===== src/rtl/core_pkg.sv =====
// rtl/core_pkg.sv - shared core constants for the RV32I front end
package core_pkg;

    localparam int          XLEN             = 32;
    localparam logic [31:0] NOP_INSTR        = 32'h0000_0013;  // addi x0, x0, 0
    localparam logic [31:0] DEFAULT_RESET_PC = 32'h0000_0000;

endpackage


===== src/rtl/fetch_fifo.sv =====
// rtl/fetch_fifo.sv - synchronous DEPTH-entry FIFO holding fetched {pc, instr} pairs
//   clk, reset     : clock, synchronous active-low reset
//   clear          : drop all entries (wins over push/pop)
//   push/push_data : write one entry
//   pop            : advance head (ignored when empty)
//   head           : current head entry
//   count/empty    : occupancy
module fetch_fifo #(
    parameter int WIDTH = 64,
    parameter int DEPTH = 2,
    localparam int AW   = $clog2(DEPTH)
) (
    input  logic             clk,
    input  logic             reset,
    input  logic             clear,
    input  logic             push,
    input  logic [WIDTH-1:0] push_data,
    input  logic             pop,
    output logic [WIDTH-1:0] head,
    output logic [AW:0]      count,
    output logic             empty
);
    import core_pkg::*;

    logic [WIDTH-1:0] mem [DEPTH];
    logic [AW:0]      wr_ptr;
    logic [AW:0]      rd_ptr;
    logic             full;

    // One extra pointer bit distinguishes full from empty; pointers wrap naturally.
    assign count = wr_ptr - rd_ptr;
    assign empty = (count == '0);
    assign full  = (count == (AW+1)'(DEPTH));
    assign head  = mem[rd_ptr[AW-1:0]];

    always_ff @(posedge clk) begin
        if (!reset || clear) begin
            wr_ptr <= '0;
            rd_ptr <= '0;
        end else begin
            if (push)
                wr_ptr <= wr_ptr + 1'b1;
            if (pop && !empty)
                rd_ptr <= rd_ptr + 1'b1;
        end
    end

    always_ff @(posedge clk) begin
        if (push)
            mem[wr_ptr[AW-1:0]] <= push_data;
    end

    // Request throttling upstream keeps pushes away from a full FIFO.
    assert property (@(posedge clk) disable iff (!reset) !(push && full && !clear));

endmodule


===== src/rtl/fetch_buffer.sv =====
// rtl/fetch_buffer.sv - instruction fetch front end: PC, imem requests, fetch FIFO, IF/ID register
//   clk, reset            : clock, synchronous active-low reset
//   stallF/stallD/FlushD  : hazard unit controls
//   PcSrcE/PCTargetE      : Execute-stage redirect
//   imem_req/imem_addr    : one-word request per cycle
//   imem_rvalid/rdata     : in-order responses
//   InstrD/PCD/PCPlus4D/validD : IF/ID register
//   Optional macro FETCH_BYPASS_EN: accepted response loads IF/ID directly when FIFO is empty.
module fetch_buffer #(
    parameter int              XLEN     = core_pkg::XLEN,
    parameter logic [XLEN-1:0] RESET_PC = core_pkg::DEFAULT_RESET_PC,
    parameter int              DEPTH    = 2
) (
    input  logic            clk,
    input  logic            reset,
    input  logic            stallF,
    input  logic            stallD,
    input  logic            FlushD,
    input  logic            PcSrcE,
    input  logic [XLEN-1:0] PCTargetE,
    output logic            imem_req,
    output logic [XLEN-1:0] imem_addr,
    input  logic            imem_rvalid,
    input  logic [XLEN-1:0] imem_rdata,
    output logic [XLEN-1:0] InstrD,
    output logic [XLEN-1:0] PCD,
    output logic [XLEN-1:0] PCPlus4D,
    output logic            validD
);
    import core_pkg::*;

    localparam int CW = $clog2(DEPTH) + 1;

    logic [XLEN-1:0]   pc;
    logic [XLEN-1:0]   resp_pc;
    logic [CW-1:0]     outstanding;
    logic [CW-1:0]     discard;
    logic [CW-1:0]     fifo_count;
    logic              fifo_empty;
    logic [2*XLEN-1:0] head;
    logic [XLEN-1:0]   head_pc;
    logic [XLEN-1:0]   head_instr;
    logic              issue;
    logic              accept;
    logic              bypass;
    logic              push;
    logic              pop;

    // Credit: every word either in flight or buffered holds one FIFO slot,
    // so a response can never find the FIFO full. Gated by reset so the bus is idle in reset.
    assign issue = reset && !stallF && !PcSrcE &&
                   (({1'b0, outstanding} + {1'b0, fifo_count}) < (CW+1)'(DEPTH));
    assign imem_req  = issue;
    assign imem_addr = pc;

    // Responses that belong to a squashed path are dropped, as is any arriving on the redirect cycle.
    assign accept = imem_rvalid && !PcSrcE && (discard == '0);

`ifdef FETCH_BYPASS_EN
    assign bypass = accept && fifo_empty && !stallD && !FlushD;
`else
    assign bypass = 1'b0;
`endif

    assign push = accept && !bypass;
    assign pop  = !FlushD && !stallD && !fifo_empty;
    assign {head_pc, head_instr} = head;

    fetch_fifo #(
        .WIDTH (2*XLEN),
        .DEPTH (DEPTH)
    ) u_fifo (
        .clk       (clk),
        .reset     (reset),
        .clear     (PcSrcE),
        .push      (push),
        .push_data ({resp_pc, imem_rdata}),
        .pop       (pop),
        .head      (head),
        .count     (fifo_count),
        .empty     (fifo_empty)
    );

    always_ff @(posedge clk) begin
        if (!reset) begin
            pc          <= RESET_PC;
            resp_pc     <= RESET_PC;
            outstanding <= '0;
            discard     <= '0;
        end else begin
            outstanding <= outstanding + CW'(issue) - CW'(imem_rvalid);
            if (PcSrcE) begin
                pc      <= PCTargetE;
                resp_pc <= PCTargetE;
                // Everything still in flight after this cycle is from the old path.
                discard <= outstanding - CW'(imem_rvalid);
            end else begin
                if (issue)
                    pc <= pc + XLEN'(4);
                if (accept)
                    resp_pc <= resp_pc + XLEN'(4);
                if (imem_rvalid && (discard != '0))
                    discard <= discard - 1'b1;
            end
        end
    end

    always_ff @(posedge clk) begin
        if (!reset || FlushD) begin
            InstrD   <= XLEN'(NOP_INSTR);
            PCD      <= '0;
            PCPlus4D <= '0;
            validD   <= 1'b0;
        end else if (!stallD) begin
            if (!fifo_empty) begin
                InstrD   <= head_instr;
                PCD      <= head_pc;
                PCPlus4D <= head_pc + XLEN'(4);
                validD   <= 1'b1;
`ifdef FETCH_BYPASS_EN
            end else if (accept) begin
                InstrD   <= imem_rdata;
                PCD      <= resp_pc;
                PCPlus4D <= resp_pc + XLEN'(4);
                validD   <= 1'b1;
`endif
            end else begin
                InstrD   <= XLEN'(NOP_INSTR);
                PCD      <= '0;
                PCPlus4D <= '0;
                validD   <= 1'b0;
            end
        end
    end

endmodule


===== config.mk =====
export PLATFORM = ihp-sg13g2
export DESIGN_NAME = fetch_buffer
export DESIGN_NICKNAME = d
export VERILOG_FILES = /design/src/rtl/core_pkg.sv /design/src/rtl/fetch_fifo.sv /design/src/rtl/fetch_buffer.sv
export SDC_FILE = /design/constraint.sdc
export NUM_CORES = 1
export LEC_CHECK = 0
export BUFFER_PORTS_ARGS = -buffer_cell sg13g2_buf_2
export CAP_MARGIN = 20
export CELL_PAD_IN_SITES_DETAIL_PLACEMENT = 1
export CELL_PAD_IN_SITES_GLOBAL_PLACEMENT = 2
export CORE_UTILIZATION = 36
export CTS_BUF_LIST = sg13g2_buf_4
export DETAILED_ROUTE_END_ITERATION = 16
export GPL_ROUTABILITY_DRIVEN = 0
export PLACE_DENSITY_LB_ADDON = 0.3
export SETUP_SLACK_MARGIN = 0.15
export SLEW_MARGIN = 20
export SYNTH_ARGS = -nofsm -noshare
export SYNTH_HDL_FRONTEND = slang
export SYNTH_SLANG_ARGS = --single-unit

===== constraint.sdc =====
create_clock -name clk -period 2 [get_ports clk]
set_input_delay 0.1 -clock clk [delete_from_list [all_inputs] [get_ports clk]]
set_output_delay 0.1 -clock clk [all_outputs]
set_load 0.005 [all_outputs]

==> results of run 1 <==
-- area by class of cell --
cell class	count	share of cell area [%]
Tie cell	294	6.70
Sequential cell	294	45.2
Inverter	21	0.365
Multi-Input combinational cell	850	31.0
Clock inverter	33	0.683
Timing Repair Buffer	416	13.0
Clock buffer	65	2.96
-- Yosys cell counts (all sizes together) (23+ instances only) --
library cell  instances  area (um^2)
xor2                 33          479
mux2                188         3410
o21ai                79          717
nand2                73          530
dfrbpq              294        14400
a21oi                60          577
nand3                30          272
a22oi                84          911
xnor2                31          450
buf                 114         1050
nand4                29          316
nor2                111          809
nor3                 23          209
-- state kept, by name, indices dropped and copies added, names as in the netlist, named ones only --
| signal | count |
|---|---|
| PCPlus4D | 30 |
| resp_pc | 31 |
| InstrD | 32 |
| imem_addr | 31 |
| u_fifo.mem | 128 |
| validD | 1 |
| u_fifo.wr_ptr | 2 |
| discard | 2 |
| PCD | 32 |
| u_fifo.rd_ptr | 2 |
| outstanding | 2 |
-- logic make-up after synthesis --
logic type                after synthesis
buffers and inverters                 135
and+or+nand+nor                       359
xor gates and xnor gates               64
AOI/OAI and AO/OA                     239
muxes                                 188
other                                   1
DFF                                   294
-- power breakdown --
part | switching (W) | internal, W
clock network | 0.00150 | 0.00126
logic | 0.000604 | 0.000761
registers | 0.000319 | 0.00887
total | 0.00243 | 0.0109
-- per-stage QoR --
stage / util (%) / std cells / setup slack, ps
after floorplan: - / 1573 / 608
after global placement: 42.6 / 1800 / 308
after detailed placement: 42.6 / 1802 / 259
after CTS: 46.0 / 1970 / 231
after global routing: 46.0 / 1973 / 194
final: 46.0 / 1973 / 316
-- how the worst min path moves through the flow --
| stage | endpoint | slack, ps | depth (start not counted) |
|---|---|---|---|
| after CTS | discard[1]$_SDFFE_PN0P_ | 30 | 4 |
| after global placement | PCPlus4D[14]$_SDFFE_PP0N_ | 270 | 2 |
| after floorplan | imem_addr[18]$_SDFFE_PN0P_ | 210 | 2 |
| final | discard[1]$_SDFFE_PN0P_ | 50 | 4 |
| after global routing | discard[1]$_SDFFE_PN0P_ | 30 | 4 |
| after detailed placement | PCPlus4D[22]$_SDFFE_PP0N_ | 280 | 2 |
-- per-layer routing --
metal   wire length (um)  part of all wire (%)
Metal2             28100                    51
Metal3             27200                    49
Metal4               381                  0.68
Metal5                 0                     0
-- worst reg2reg max path, stage delays in order, from the launching register on --
cell      delay (ps)
dfrbpq_1         260
and4_1           260
nand4_1          310
nor4_2           320
nand3_1          160
xor2_1           120
o21ai_1          120
-- timing repair --
action                                  4_1_cts  5_1_grt
setup buffers                                 0        3
hold endpoints to repair                    129        0
resized for setup                             0        1
endpoints found under the setup margin        0       18
hold buffers                                 70        0
==> flow_metrics.py, run 1 <==
metrics = {
    "run_status": {
        "status": "complete, no violations",
    },
    "clock_tree": {
        "cts_buffers": 64,
        "clkTransAtPathRegs_ps": 50,
        "cts_tree": "done",
        "htree_levels": 3,
        "clock_path_buffers": 3,
        "clock_latency_ps": 440,
        "cts_sinks": 294,
        "clock_tree.root_cell": "buf_4",
    },
    "timing": {
        "rsz0062_at_grt": "false",
        "holdWs_ps": 48.4,
        "tightest_slew_ps": 435,
        "hold_violations": 0,
        "drv_slew": 0,
        "fin_crit_sh_pct": 84.2,
        "tns_ps": 0,
        "drv_fanout": 0,
        "post-route-min-period_ps": 1680,
        "fmax_mhz": 594,
        "setup_viol": 0,
        "skew_ps": 27.9,
        "relSlewSlack_pct": 82.6,
    },
    "detailed_routing": {
        "vias_per_cell": 5.40,
        "dr.pass1.iters": 6,
        "drt-initial-drc-count": 351,
        "ant_nets": 0,
        "drc": 0,
        "wl_mm": 55.7,
        "wl_per_cell_um": 28.2,
        "num_vias": 10600,
    },
    "logic_synthesis": {
        "yosys_warnings": 1,
        "muxShareOfSynthArea_pct": 13.4,
        "synthSimpleGateAreaFrac_pct": 12.3,
        "synth_xor_xnor_area_share_pct": 3.65,
        "seq_area_frac_synth_pct": 56.6,
        "synth_comb_area_leader": "multiplexers",
        "synth_cells": 1280,
        "synth_compound_area_share_pct": 9.46,
        "synth_top_flop_cell": "dfrbpq_1",
        "ys_ff_latch": 294,
        "synth.distinct_cells": 35,
        "syn_area_per_cell_um2": 19.9,
        "synth_area_um2": 25500,
    },
    "critical_path": {
        "regToRegEndpoint": "imem_addr[31]$_SDFFE_PN0P_",
        "timing.rr.start": "imem_addr[16]$_SDFFE_PN0P_",
        "path_depth": 6,
        "critPathLaunchType": "flop",
        "crit_buf_inv": 0,
        "reg2reg_slack_ps": 320,
        "cp_data_required_time_ps": 2280,
        "rr_worst_depth": 6,
        "critPathTopFamily": "simple AND/OR/NAND/NOR gates",
        "cp-end-kind": "flop",
        "crit_chain": "and4_1 > nand4_1 > nor4_2 > nand3_1 > xor2_1 > o21ai_1",
        "cp_max_fo": 7,
        "cpPeakStageDelay_ps": 320,
        "critPathArrivalTime_ps": 1960,
        "worstSetupStartpoint": "imem_addr[16]$_SDFFE_PN0P_",
        "critPathSlowestCell": "nor4_2",
        "path_class": "reg -> reg",
        "crit_path_end": "imem_addr[31]$_SDFFE_PN0P_",
    },
    "placed_design": {
        "place_hpwl_mm": 43.9,
        "numPortBuffers": 200,
        "place_area_um2": 29500,
    },
    "min_path": {
        "hold_path_class": "in -> reg",
        "hold_start": "PcSrcE",
    },
    "floorplan": {
        "ioPinCount": 201,
        "n_tap_cell": 0,
        "core-area_um2": 69200,
        "die_w_um": 301,
        "start_util_pct": 36.8,
        "rows": 69,
        "die_y_um": 301,
        "design.die.area_um2": 90600,
    },
    "cells_and_area": {
        "nets": 2012,
        "mostFrequentLayoutCells": "tiehi (294), dfrbpq_1 (293), buf_2 (213)",
        "seq_area_um2": 14400,
        "nFillCells": 4624,
        "final_common_cell": "tiehi",
        "antennaDiodeCount": 0,
        "stdcell_area_um2": 31900,
        "multiInputGateArea_um2": 9890,
        "area_delta_synth_final_pct": 25.1,
        "layout-drive-gt1-share_pct": 15.9,
    },
    "global_route": {
        "grt_busiest_layer": "Metal2",
        "grt_use_metal3_pct": 14.1,
        "grt_pass1_wl_mm": 83.8,
        "grt_max_degree": 9,
        "grtUsagemetal2_pct": 17.8,
        "grt_pass1_vias": 11800,
        "grt_usage_pct": 7.91,
        "grt.metal4_usage_pct": 0,
        "antenna_found_initial": 0,
        "grt_overflow": 0,
    },
    "power": {
        "power_density_nw_per_um2": 418,
        "leakage_nw": 2330,
        "total_power_w": 0.0133,
        "peakVddDrop_v": 0.00792,
    },
    "run": {
        "drv_cap": 0,
    },
}
Power figures use the tool's default switching activity.
==> run 2: changes to the inputs <==
==> constraint.sdc (replaced) <==
create_clock -name clk -period 1.5 [get_ports clk]
set_input_delay 0.075 -clock clk [delete_from_list [all_inputs] [get_ports clk]]
set_output_delay 0.075 -clock clk [all_outputs]
set_load 0.005 [all_outputs]
==> flow_metrics.py, run 2 (synthesis results as in run 1) <==
metrics = {
    "floorplan": {
        "n_tap_cell": 0,
        "die_y_um": 301,
        "start_util_pct": 36.8,
        "die_w_um": 301,
        "rows": 69,
        "design.die.area_um2": 90600,
        "core-area_um2": 69200,
        "ioPinCount": 201,
    },
    "global_route": {
        "grt_overflow": 0,
        "grt_usage_pct": 8.21,
        "grt_max_degree": 9,
        "antenna_found_initial": 0,
        "grt_pass1_wl_mm": 87.3,
        "grt_pass1_vias": 12400,
    },
    "critical_path": {
        "reg2reg_slack_ps": 20,
        "critPathArrivalTime_ps": 1790,
        "path_class": "reg -> reg",
        "cp_max_fo": 6,
        "critPathLaunchType": "flop",
        "cp_data_required_time_ps": 1810,
        "regToRegEndpoint": "PCPlus4D[31]$_SDFFE_PP0N_",
        "rr_worst_depth": 10,
        "cp-end-kind": "flop",
    },
    "cells_and_area": {
        "layout.cells.non_filler": 2092,
        "nFillCells": 4581,
        "final_common_cell": "tiehi",
        "mostFrequentLayoutCells": "tiehi (294), dfrbpq_1 (281), buf_2 (240)",
        "area_delta_synth_final_pct": 31.8,
        "layout-drive-gt1-share_pct": 20.8,
        "largest_register_ffs": 128,
        "antennaDiodeCount": 0,
        "nets": 2132,
    },
    "clock_tree": {
        "clock_tree.root_cell": "buf_4",
        "cts_tree": "done",
        "clock_path_buffers": 3,
        "clkTransAtPathRegs_ps": 50,
        "cts_sinks": 294,
        "cts_buffers": 63,
        "htree_levels": 3,
        "clock_latency_ps": 430,
    },
    "timing": {
        "skew_ps": 14.8,
        "rsz0062_at_grt": "true",
        "fin_crit_sh_pct": 98.9,
        "hold_violations": 0,
        "post-route-min-period_ps": 1480,
        "drv_fanout": 0,
        "drv_slew": 0,
        "tightest_slew_ps": 320,
        "relSlewSlack_pct": 87.2,
        "setup_viol": 0,
        "fin_ws_ps": 17.2,
        "fmax_mhz": 674,
    },
    "detailed_routing": {
        "drc": 0,
        "wl_metal2_mm": 29.8,
        "drt-initial-drc-count": 402,
        "ant_nets": 0,
        "vias_per_cell": 5.30,
        "num_vias": 11100,
        "dr.pass1.iters": 4,
        "wl_mm": 58.3,
        "wl_per_cell_um": 27.9,
        "wl_metal3_mm": 28.3,
        "wl_metal4_um": 226,
    },
    "power": {
        "peakVddDrop_v": 0.00727,
        "leakage_nw": 2240,
        "total_power_w": 0.0179,
        "power_density_nw_per_um2": 534,
    },
    "min_path": {
        "hold_start": "stallF",
        "min_path_cells": 7,
        "hold_end": "imem_addr[30]$_SDFFE_PN0P_",
        "hold_path_class": "in -> reg",
    },
    "placed_design": {
        "place_inst": 1854,
        "place_hpwl_mm": 44.8,
        "numPortBuffers": 200,
        "place_worst_setup_slack_ps": -52.5,
    },
    "run": {
        "drv_cap": 0,
    },
    "run_status": {
        "status": "complete, no violations",
    },
}
[run 2: final cells by class]
cell class,count,area (um^2),share of cell area [%]
clock buffer,65,943,2.81
clock inverter,31,191,0.568
inverter,21,122,0.362
multi-input combinational,850,10100,30.2
sequential,294,14400,43.0
tie,294,2130,6.36
timing repair buffer,537,5590,16.7
[run 2: power by group]
part           internal, W  total [W]  switching (W)
combinational      0.00113    0.00204       0.000903
sequential          0.0118     0.0122       0.000408
clock              0.00167    0.00363        0.00197
total               0.0146     0.0179        0.00328
[run 2: worst max-delay path by stage]
stage | from | cells after the start | to
2_1_floorplan | flop | 10 | PCPlus4D[31]$_SDFFE_PP0N_
3_3_place_gp | flop | 9 | PCPlus4D[31]$_SDFFE_PP0N_
3_5_place_dp | flop | 9 | PCPlus4D[31]$_SDFFE_PP0N_
4_1_cts | flop | 9 | PCPlus4D[31]$_SDFFE_PP0N_
5_1_grt | flop | 9 | PCPlus4D[31]$_SDFFE_PP0N_
6_report | flop | 10 | PCPlus4D[31]$_SDFFE_PP0N_
[run 2: metrics by stage]
step / cell area, um^2 / setup TNS, ps / util (%) / hold slack [ps]
final: 33600 / 0 / 48.5 / 192
after global routing: 33600 / -682 / 48.5 / 161
after CTS: 32700 / 0 / 47.3 / 177
after detailed placement: 30100 / -318 / 43.4 / 258
after global placement: 30000 / -27.9 / 43.4 / 254
after floorplan: 27600 / 0 / - / 185
[run 2: worst max-delay path: stages, from the launching register on]
cell	delay, ps
dfrbpq_2	200
buf_8	90
buf_16	70
buf_1	70
buf_1	80
o21ai_1	100
nand4_1	180
buf_2	150
nor4_2	140
mux2_1	190
a21o_1	100
[run 2: routing by layer]
metal	share of wire, %	up-vias	GRT usage, %
Metal1	-	6033	-
Metal2	51	5014	18.4
Metal3	48	35	14.7
Metal4	0.39	0	0.0141
Metal5	0	-	0
[run 2: what timing repair did]
item	in CTS	in global routing
gates resized for setup	34	98
pin swaps	22	59
endpoints found under the hold margin	132	0
hold buffers	71	0
setup buffers	26	45
endpoints found under the setup margin	86	184
==> run 3: changes to the inputs <==
==> constraint.sdc (replaced) <==
create_clock -name clk -period 1.2 [get_ports clk]
set_input_delay 0.06 -clock clk [delete_from_list [all_inputs] [get_ports clk]]
set_output_delay 0.06 -clock clk [all_outputs]
set_load 0.005 [all_outputs]
==> flow_metrics.py, run 3 (synthesis results as in run 1) <==
metrics = {
    "floorplan": {
        "ioPinCount": 201,
        "start_util_pct": 36.8,
        "die_w_um": 301,
        "rows": 69,
        "n_tap_cell": 0,
        "die_y_um": 301,
        "design.die.area_um2": 90600,
        "core-area_um2": 69200,
    },
    "global_route": {
        "grt_pass1_wl_mm": 93.0,
        "grt_overflow": 0,
        "antenna_found_initial": 0,
        "grt_pass1_vias": 13000,
        "grt_max_degree": 9,
        "grt_usage_pct": 8.75,
    },
    "critical_path": {
        "path_class": "reg -> reg",
        "critPathArrivalTime_ps": 1700,
        "critPathLaunchType": "flop",
        "cp-end-kind": "flop",
        "cp_data_required_time_ps": 1500,
        "cp_max_fo": 8,
    },
    "cells_and_area": {
        "area_delta_synth_final_pct": 43.9,
        "final_common_cell": "tiehi",
        "largest_register_ffs": 128,
        "nets": 2267,
        "nFillCells": 4458,
        "antennaDiodeCount": 0,
        "layout-drive-gt1-share_pct": 23.9,
        "mostFrequentLayoutCells": "tiehi (294), dfrbpq_1 (279), buf_1 (251)",
    },
    "power": {
        "power_density_nw_per_um2": 626,
        "leakage_nw": 2110,
        "peakVddDrop_v": 0.0198,
        "total_power_w": 0.0230,
    },
    "run_status": {
        "status": "finished with violations",
        "violations": "setup timing",
    },
    "timing": {
        "setup_viol": 261,
        "relSlewSlack_pct": 90.0,
        "skew_ps": 26.7,
        "post-route-min-period_ps": 1410,
        "hold_violations": 0,
        "fmax_mhz": 711,
        "fin_crit_sh_pct": 117,
        "rsz0062_at_grt": "true",
        "drv_fanout": 0,
        "drv_slew": 0,
        "tightest_slew_ps": 251,
        "holdWs_ps": 68.7,
        "fin_ws_ps": -206,
    },
    "clock_tree": {
        "cts_buffers": 62,
        "clock_path_buffers": 3,
        "htree_levels": 3,
        "cts_tree": "done",
        "clkTransAtPathRegs_ps": 50,
        "cts_sinks": 294,
        "clock_latency_ps": 440,
        "clock_tree.root_cell": "buf_4",
    },
    "min_path": {
        "hold_path_class": "in -> reg",
    },
    "detailed_routing": {
        "dr.pass1.iters": 4,
        "num_vias": 11700,
        "vias_per_cell": 5.24,
        "drc": 0,
        "ant_nets": 0,
        "drt-initial-drc-count": 425,
        "wl_mm": 61.5,
        "wl_per_cell_um": 27.5,
    },
    "run": {
        "drv_cap": 0,
    },
    "placed_design": {
        "place_hpwl_mm": 46.8,
        "numPortBuffers": 200,
    },
}
[run 3: cell types whose count changed in the layout (fill, tap and decap cells not counted), moves of 4 or more]
cell           before  now
nor3_2             10   21
nor2_2              5   14
buf_16              2   43
buf_8              26   50
dlygate4sd3_1      71   66
buf_2             240  249
buf_1             182  251
nor3_1             13    2
inv_1              38   42
nor2_1            106   97
[run 3: worst max-delay path, cell delays in order (launching register included)]
cell	delay, ps
dfrbpq_2	220
buf_8	100
buf_4	90
mux2_1	150
and2_1	110
nand4_1	170
buf_4	140
or2_1	110
xor2_1	100
o21ai_1	80
[run 3: final cells by class]
type | instances | area (um^2) | share of cell area, %
sequential | 294 | 14400 | 39.4
multi-input combinational | 850 | 10300 | 28.1
timing repair buffer | 673 | 8490 | 23.2
tie | 294 | 2130 | 5.82
clock buffer | 65 | 943 | 2.57
clock inverter | 37 | 230 | 0.629
inverter | 21 | 129 | 0.351
[run 3: per-layer routing]
layer	vias up	GRT usage, %	routed length, um
Metal2	5309	21.0	32800
Metal1	6332	-	-
Metal4	0	0.0188	486
Metal5	-	0	0
Metal3	76	14.5	28200
[run 3: per-stage QoR]
step           setup slack (ps)  utilization [%]  cell area [um^2]  TNS [ps]  cells
6_report                   -206             52.9             36700    -23600   2234
5_1_grt                    -314             52.9             36700    -47440   2234
3_3_place_gp               -231             45.8             31700     -8940   1986
3_5_place_dp               -260             45.8             31700    -13070   1987
4_1_cts                    -198             51.9             35900    -18020   2209
2_1_floorplan              -143                -             28300     -2510   1573
[run 3: final timing paths]
check | start | cells past startpoint | endpoint | slack, ps
worst max register to register | flop | 9 | PCPlus4D[20]$_SDFFE_PP0N_ | -210
worst min register to register | PCPlus4D[26]$_SDFFE_PP0N_ | 2 | PCPlus4D[26]$_SDFFE_PP0N_ | 280
worst max-delay path | flop | 9 | PCPlus4D[20]$_SDFFE_PP0N_ | -210
worst min-delay path | reset | 4 | u_fifo.wr_ptr[0]$_SDFFE_PP0P_ | 70
[run 3: timing repair]
action	CTS	global route
endpoints found under the setup margin	283	290
gates resized for setup	147	76
endpoints found under the hold margin	134	0
setup buffers	54	25
hold buffers	66	0
pin swaps	123	98
[run 3: power breakdown]
group	switching (W)	internal (W)
clock network	0.00253	0.00210
logic	0.00132	0.00178
registers	0.000432	0.0148
total	0.00428	0.0187
